===== src/rtl/window_line_sched.sv =====
// Line-buffer scheduler for a sliding vertical window: rotates the write select
// over WIN_SIZE+1 line buffers and issues one read-start pulse per complete window.
module window_line_sched #(
    parameter int WIN_SIZE   = 3,
    parameter int LINE_CNT_W = 13,
    localparam int NUM_BUFS  = WIN_SIZE + 1,
    localparam int IDX_W     = $clog2(NUM_BUFS)
) (
    input  logic                  clk_i,
    input  logic                  rst_i,
    input  logic                  push_i,
    input  logic                  line_end_i,
    input  logic                  frame_start_i,
    input  logic                  frame_end_i,
    input  logic                  rd_ready_i,
    input  logic                  rd_line_done_i,
    output logic [NUM_BUFS-1:0]   wr_buf_sel_o,
    output logic [NUM_BUFS-1:0]   rd_buf_mask_o,
    output logic [IDX_W-1:0]      rd_oldest_idx_o,
    output logic                  pop_o,
    output logic                  win_first_o,
    output logic                  win_last_o,
    output logic [LINE_CNT_W-1:0] rd_line_cnt_o,
    output logic                  err_overflow_o,
    output logic                  err_trunc_o
);

    localparam int LS_W = $clog2(NUM_BUFS + 1);
    localparam logic [LS_W-1:0]       LS_ZERO  = LS_W'(0);
    localparam logic [LS_W-1:0]       LS_ONE   = LS_W'(1);
    localparam logic [LS_W-1:0]       LS_WIN   = LS_W'(WIN_SIZE);
    localparam logic [LS_W-1:0]       LS_FULL  = LS_W'(NUM_BUFS);
    localparam logic [IDX_W-1:0]      IDX_ZERO = IDX_W'(0);
    localparam logic [IDX_W-1:0]      IDX_ONE  = IDX_W'(1);
    localparam logic [IDX_W-1:0]      IDX_MAX  = IDX_W'(NUM_BUFS - 1);
    localparam logic [NUM_BUFS-1:0]   WR_RST   = {{(NUM_BUFS-1){1'b0}}, 1'b1};
    localparam logic [NUM_BUFS-1:0]   RD_RST   = {{(NUM_BUFS-WIN_SIZE){1'b0}}, {WIN_SIZE{1'b1}}};
    localparam logic [LINE_CNT_W-1:0] CNT_ZERO = LINE_CNT_W'(0);
    localparam logic [LINE_CNT_W-1:0] CNT_ONE  = LINE_CNT_W'(1);
    localparam logic [LINE_CNT_W-1:0] CNT_MAX  = {LINE_CNT_W{1'b1}};

    typedef enum logic [1:0] {
        S_IDLE  = 2'd0,
        S_PRIME = 2'd1,
        S_RUN   = 2'd2,
        S_FLUSH = 2'd3
    } state_t;

    state_t                r_state;
    state_t                w_state_next;
    logic [LS_W-1:0]       r_lines_stored;
    logic [LS_W-1:0]       w_ls_next;
    logic                  r_rd_busy;
    logic [NUM_BUFS-1:0]   r_wr_sel;
    logic [NUM_BUFS-1:0]   r_rd_mask;
    logic [IDX_W-1:0]      r_rd_idx;
    logic                  r_pop;
    logic                  r_first;
    logic                  r_last;
    logic [LINE_CNT_W-1:0] r_cnt;
    logic                  r_err_ovf;
    logic                  r_err_trunc;

    logic w_active, w_start_idle, w_trunc, w_restart;
    logic w_le, w_done, w_fe, w_full, w_pop_go;

    function automatic logic [NUM_BUFS-1:0] rotl1(input logic [NUM_BUFS-1:0] v);
        return {v[NUM_BUFS-2:0], v[NUM_BUFS-1]};
    endfunction

    assign w_active     = (r_state != S_IDLE);
    assign w_start_idle = !w_active && push_i && frame_start_i;
    assign w_trunc      = w_active && push_i && frame_start_i;
    assign w_restart    = w_start_idle || w_trunc;
    // A truncating frame start discards whatever else arrives in that cycle.
    assign w_le         = w_active && push_i && line_end_i && !w_trunc;
    assign w_fe         = w_active && push_i && frame_end_i && !w_trunc;
    assign w_done       = w_active && rd_line_done_i && !w_trunc;
    assign w_full       = (r_lines_stored == LS_FULL);

    // Next occupancy of the buffer ring.
    always_comb begin
        w_ls_next = r_lines_stored;
        if (w_restart) begin
            w_ls_next = LS_ZERO;
        end else if (w_le && !w_done) begin
            if (!w_full) begin
                w_ls_next = r_lines_stored + LS_ONE;
            end else begin
                w_ls_next = r_lines_stored;
            end
        end else if (w_done && !w_le) begin
            if (r_lines_stored != LS_ZERO) begin
                w_ls_next = r_lines_stored - LS_ONE;
            end else begin
                w_ls_next = r_lines_stored;
            end
        end else begin
            w_ls_next = r_lines_stored;
        end
    end

    // Frame sequencing next-state logic.
    always_comb begin
        w_state_next = r_state;
        case (r_state)
            S_IDLE: begin
                if (w_start_idle) w_state_next = S_PRIME;
                else              w_state_next = S_IDLE;
            end
            S_PRIME: begin
                if (w_trunc)                 w_state_next = S_PRIME;
                else if (w_fe)               w_state_next = S_FLUSH;
                else if (w_ls_next >= LS_WIN) w_state_next = S_RUN;
                else                         w_state_next = S_PRIME;
            end
            S_RUN: begin
                if (w_trunc)   w_state_next = S_PRIME;
                else if (w_fe) w_state_next = S_FLUSH;
                else           w_state_next = S_RUN;
            end
            S_FLUSH: begin
                if (w_trunc)                 w_state_next = S_PRIME;
                else if (w_ls_next < LS_WIN) w_state_next = S_IDLE;
                else                         w_state_next = S_FLUSH;
            end
            default: w_state_next = S_IDLE;
        endcase
    end

    assign w_pop_go = ((r_state == S_RUN) || (r_state == S_FLUSH)) && rd_ready_i &&
                      (r_lines_stored >= LS_WIN) && !r_rd_busy && !w_trunc &&
                      (w_state_next != S_IDLE);

    // State, occupancy and read-busy registers.
    always_ff @(posedge clk_i or posedge rst_i) begin
        if (rst_i) begin
            r_state        <= S_IDLE;
            r_lines_stored <= LS_ZERO;
            r_rd_busy      <= 1'b0;
        end else begin
            r_state        <= w_state_next;
            r_lines_stored <= w_ls_next;
            if (w_restart)   r_rd_busy <= 1'b0;
            else if (w_pop_go) r_rd_busy <= 1'b1;
            else if (w_done) r_rd_busy <= 1'b0;
            else             r_rd_busy <= r_rd_busy;
        end
    end

    // Write select and read window pointers.
    always_ff @(posedge clk_i or posedge rst_i) begin
        if (rst_i) begin
            r_wr_sel  <= WR_RST;
            r_rd_mask <= RD_RST;
            r_rd_idx  <= IDX_ZERO;
        end else if (w_restart) begin
            r_wr_sel  <= WR_RST;
            r_rd_mask <= RD_RST;
            r_rd_idx  <= IDX_ZERO;
        end else begin
            if (w_le) r_wr_sel <= rotl1(r_wr_sel);
            if (w_done) begin
                r_rd_mask <= rotl1(r_rd_mask);
                r_rd_idx  <= (r_rd_idx == IDX_MAX) ? IDX_ZERO : (r_rd_idx + IDX_ONE);
            end
        end
    end

    // Read-start pulse and its qualifiers, evaluated as they will be seen at pop time.
    always_ff @(posedge clk_i or posedge rst_i) begin
        if (rst_i) begin
            r_pop   <= 1'b0;
            r_first <= 1'b0;
            r_last  <= 1'b0;
        end else begin
            r_pop   <= w_pop_go;
            r_first <= w_pop_go && (r_cnt == CNT_ZERO);
            r_last  <= w_pop_go && (w_state_next == S_FLUSH) && (w_ls_next == LS_WIN);
        end
    end

    // Per-frame window counter and sticky error flags.
    always_ff @(posedge clk_i or posedge rst_i) begin
        if (rst_i) begin
            r_cnt       <= CNT_ZERO;
            r_err_ovf   <= 1'b0;
            r_err_trunc <= 1'b0;
        end else begin
            if (w_restart)                     r_cnt <= CNT_ZERO;
            else if (r_pop && r_cnt != CNT_MAX) r_cnt <= r_cnt + CNT_ONE;
            else                               r_cnt <= r_cnt;

            if (w_start_idle)        r_err_ovf <= 1'b0;
            else if (w_le && w_full) r_err_ovf <= 1'b1;
            else                     r_err_ovf <= r_err_ovf;

            if (w_start_idle) r_err_trunc <= 1'b0;
            else if (w_trunc) r_err_trunc <= 1'b1;
            else              r_err_trunc <= r_err_trunc;
        end
    end

    assign wr_buf_sel_o    = r_wr_sel;
    assign rd_buf_mask_o   = r_rd_mask;
    assign rd_oldest_idx_o = r_rd_idx;
    assign pop_o           = r_pop;
    assign win_first_o     = r_first;
    assign win_last_o      = r_last;
    assign rd_line_cnt_o   = r_cnt;
    assign err_overflow_o  = r_err_ovf;
    assign err_trunc_o     = r_err_trunc;

endmodule


===== config.mk =====
export PLATFORM = ihp-sg13g2
export DESIGN_NAME = window_line_sched
export DESIGN_NICKNAME = d
export VERILOG_FILES = /design/src/rtl/window_line_sched.sv
export SDC_FILE = /design/constraint.sdc
export NUM_CORES = 1
export LEC_CHECK = 0
export ABC_AREA = 1
export BUFFER_PORTS_ARGS = -buffer_cell sg13g2_buf_1
export CORE_ASPECT_RATIO = 0.8
export CORE_MARGIN = 20
export CORE_UTILIZATION = 45
export CTS_BUF_LIST = sg13g2_buf_2
export CTS_CLUSTER_SIZE = 8
export DETAILED_ROUTE_END_ITERATION = 8
export PLACE_DENSITY = 0.7
export SLEW_MARGIN = 20
export SYNTH_ARGS = -nofsm -noshare
export SYNTH_HDL_FRONTEND = slang
export SYNTH_SLANG_ARGS = --single-unit

===== constraint.sdc =====
create_clock -name clk_i -period 1.2 [get_ports clk_i]
set_input_delay 0.18 -clock clk_i [delete_from_list [all_inputs] [get_ports clk_i]]
set_output_delay 0.18 -clock clk_i [all_outputs]
set_load 0.02 [all_outputs]

==> results.sh <==
export IMPL_clk_pin_slew_worst_paths_ps=50
export IMPL_finalWorstSetupSlack_ps=-161
export IMPL_grt_max_degree=9
export IMPL_fmax_mhz=735
export IMPL_dr_total_vias=1901
export IMPL_cp_required_ps=1320
export IMPL_routedWlPerCell_um=20.5
export IMPL_whs_ps=200
export IMPL_mostFrequentLayoutCells="97 x buf_1, 44 x inv_1, 30 x nand2_2, 29 x dfrbpq_1, 24 x nor2_2"
export IMPL_synth_comb_area_leader="simple AND/OR/NAND/NOR gates"
export IMPL_pin_count=36
export IMPL_dp_hpwl_um=5140
export IMPL_vdd_drop_max_uv=9120
export IMPL_final_common_cell="buf_1"
export IMPL_drc=0
export IMPL_outcome="finished with violations"
export IMPL_critical_path_arrival_ps=1480
export IMPL_clock_sinks=34
export IMPL_grt_pass1_vias=1916
export IMPL_fin_skew_ps=9.65
export IMPL_synth_compound_area_share=0.0659
export IMPL_min_period_over_period=1.13
export IMPL_place_gp_congestion=0.466
export IMPL_diodes=0
export IMPL_io_buffers=35
export IMPL_pre_cts_ws_ps=-237
export IMPL_netlist_instances=233
export IMPL_grt_pass1_wl_um=11200
export IMPL_die_h_um=116
export IMPL_taps=0
export IMPL_vias_per_cell=5.30
export IMPL_initial_utilization=0.478
export IMPL_dp_cells=317
export IMPL_track_usage=0.0639
export IMPL_setup_viol=18
export IMPL_die_w_um=135
export IMPL_period_minus_slack_ps=1360
export IMPL_ant_nets=0
export IMPL_cts_htree_levels=3
export IMPL_drive_gt1_frac=0.309
export IMPL_worstSetupStartpointType="flop"
export IMPL_fanout_violations=0
export IMPL_net_switching_power_mw=0.741
export IMPL_num_nets_final=363
export IMPL_hold_buffers=0
export IMPL_finalNonFillerCells=359
export IMPL_combinationalPowerShare=0.231
export IMPL_violations="setup timing"
export IMPL_area_delta_synth_final_pct=40.4
export IMPL_clockPowerShare=0.146
export IMPL_clock_latency_ps=250
export IMPL_die_area_um2=15700
export IMPL_wl_metal2_um=3950
export IMPL_seqPwrFrac=0.623
export IMPL_core_area_um2=6790
export IMPL_synthSimpleGateAreaFrac=0.334
export IMPL_rsz0062_at_grt="yes"
export IMPL_synth_top_area_share=0.513
export IMPL_synth_distinct_cells=23
export IMPL_synthMuxAreaShare=0
export IMPL_drt_iter0_drc=81
export IMPL_path_class="reg -> reg"
export IMPL_yosysWarnings=1
export IMPL_yosysSeqAreaShare=0.513
export IMPL_yosysTopAreaCell="dfrbpq_1"
export IMPL_drtPass1Iterations=4
export IMPL_leakagePower_nw=162
export IMPL_slew_violations=0
export IMPL_cts_buffer_depth=2
export IMPL_cts_buffers=9
export IMPL_crit_path_max_fanout=4
export IMPL_worst_pin_slew_ps=221
export IMPL_slew_headroom=0.912
export IMPL_min_path_type="in -> reg"
export IMPL_maxCapViolCount=0
export IMPL_netlist_top_cells_area="dfrbpq_1 51%, nand2_1 9.2%, inv_1 7.4%"
export IMPL_internal_power_mw=2.15
export IMPL_rows=19
export IMPL_ys_ff_latch=34
export IMPL_synth_fp_nets=241
export IMPL_clockRootBuffer="buf_2"
export IMPL_switching_share=0.256
export IMPL_antenna_found_initial=0
export IMPL_top_layer="Metal4"
export IMPL_p_per_area_nw_per_um2=634
export IMPL_wl_metal4_um=264
export IMPL_dr_wl_metal3_um=3140
export IMPL_syn_area_per_cell_um2=13.9
export IMPL_yosys_area_share_xor_xnor=0
export IMPL_finalHoldViolations=0
export IMPL_netlist_area_um2=3250
export IMPL_grt_remaining_overflow=0
export IMPL_endpoint_kind="flop"
export IMPL_routed_wl_um=7360
export IMPL_cts_tree="done"
[critical path, cell delays in order (launching register included)]
cell and delay (ps):
dfrbpq_2 200, nor2_2 90, nor2_2 70, nand3_1 50, buf_4 110, nand2_1 60, o21ai_1 170, nand2_2 110
nand2_2 90, nand2_2 70, buf_1 70, nor2b_2 80, nor3_2 60
[cell usage after synthesis, drive strengths merged]
library cell  instances
nand3b                1
dfrbpq               34
a21oi                11
nor4                  2
nor3                 17
a22oi                 1
nor2b                 4
nand2b                3
and3                  2
nand3                11
buf                   2
nor2                 33
o21ai                10
nand2                51
nand4                 3
a21o                  1
inv                  47
[power by group through the flow]
stage	clock network (mW)	logic, mW	registers (mW)
final	0.421	0.669	1.80
after global routing	0.481	0.732	1.81
after floorplan	0	0.304	1.86
after detailed placement	0	0.581	1.83
after CTS	0.435	0.621	1.80
after global placement	0	0.570	1.83
[per-stage QoR]
| step | setup TNS [ps] | cell area, um2 | power [mW] | util |
|---|---|---|---|---|
| floorplan | -52.7 | 3260 | 2.16 | - |
| global placement | -1160 | 3960 | 2.39 | 0.582 |
| detailed placement | -1580 | 3960 | 2.41 | 0.582 |
| CTS | -686 | 4320 | 2.86 | 0.636 |
| global route | -3560 | 4560 | 3.02 | 0.671 |
| finish | -1740 | 4560 | 2.89 | 0.671 |
[sequential cells by signal, indices dropped and copies added, names as in the netlist, 2 cells and up]
register / cells
r_state: 2
rd_line_cnt_o: 13
rd_oldest_idx_o: 2
wr_buf_sel_o: 4
r_lines_stored: 3
rd_buf_mask_o: 4
[logic make-up after synthesis]
| family | Yosys count |
|---|---|
| buf+inv | 49 |
| simple gates | 127 |
| flops | 34 |
| compound gates | 23 |
[per-layer routing]
layer,GRT usage,vias up
Metal1,-,1010
Metal2,0.154,844
Metal3,0.107,47
Metal4,0,0
Metal5,0,-
[layout make-up]
cell class                      count  area (um2)
Multi-Input combinational cell    150        1540
Clock inverter                      6        32.7
Timing Repair Buffer              113         942
Inverter                           47         287
Fill cell                         363        2230
Clock buffer                        9        81.6
Sequential cell                    34        1670
[timing repair]
action | 4_1_cts | 5_1_grt
setup buffers | 23 | 9
pin swaps | 19 | 24
gates resized for setup | 22 | 49
endpoints found under the setup margin | 17 | 19
[final timing paths]
kind / slack [ps] / startpoint / end / cells after the start
max: -160 / r_state[0]$_DFF_PP0_ / win_last_o$_DFF_PP0_ / 12
min: 200 / rd_ready_i / win_last_o$_DFF_PP0_ / 5
max in group asynchronous: 650 / rst_i / r_lines_stored[2]$_DFF_PP0_ / 4
min reg2reg: 300 / rd_buf_mask_o[1]$_DFFE_PP1P_ / rd_buf_mask_o[1]$_DFFE_PP1P_ / 2
max reg2reg: -160 / r_state[0]$_DFF_PP0_ / win_last_o$_DFF_PP0_ / 12
min in group asynchronous: 310 / rst_i / rd_line_cnt_o[5]$_DFFE_PP0P_ / 2
(Power assumes the default switching activity.)
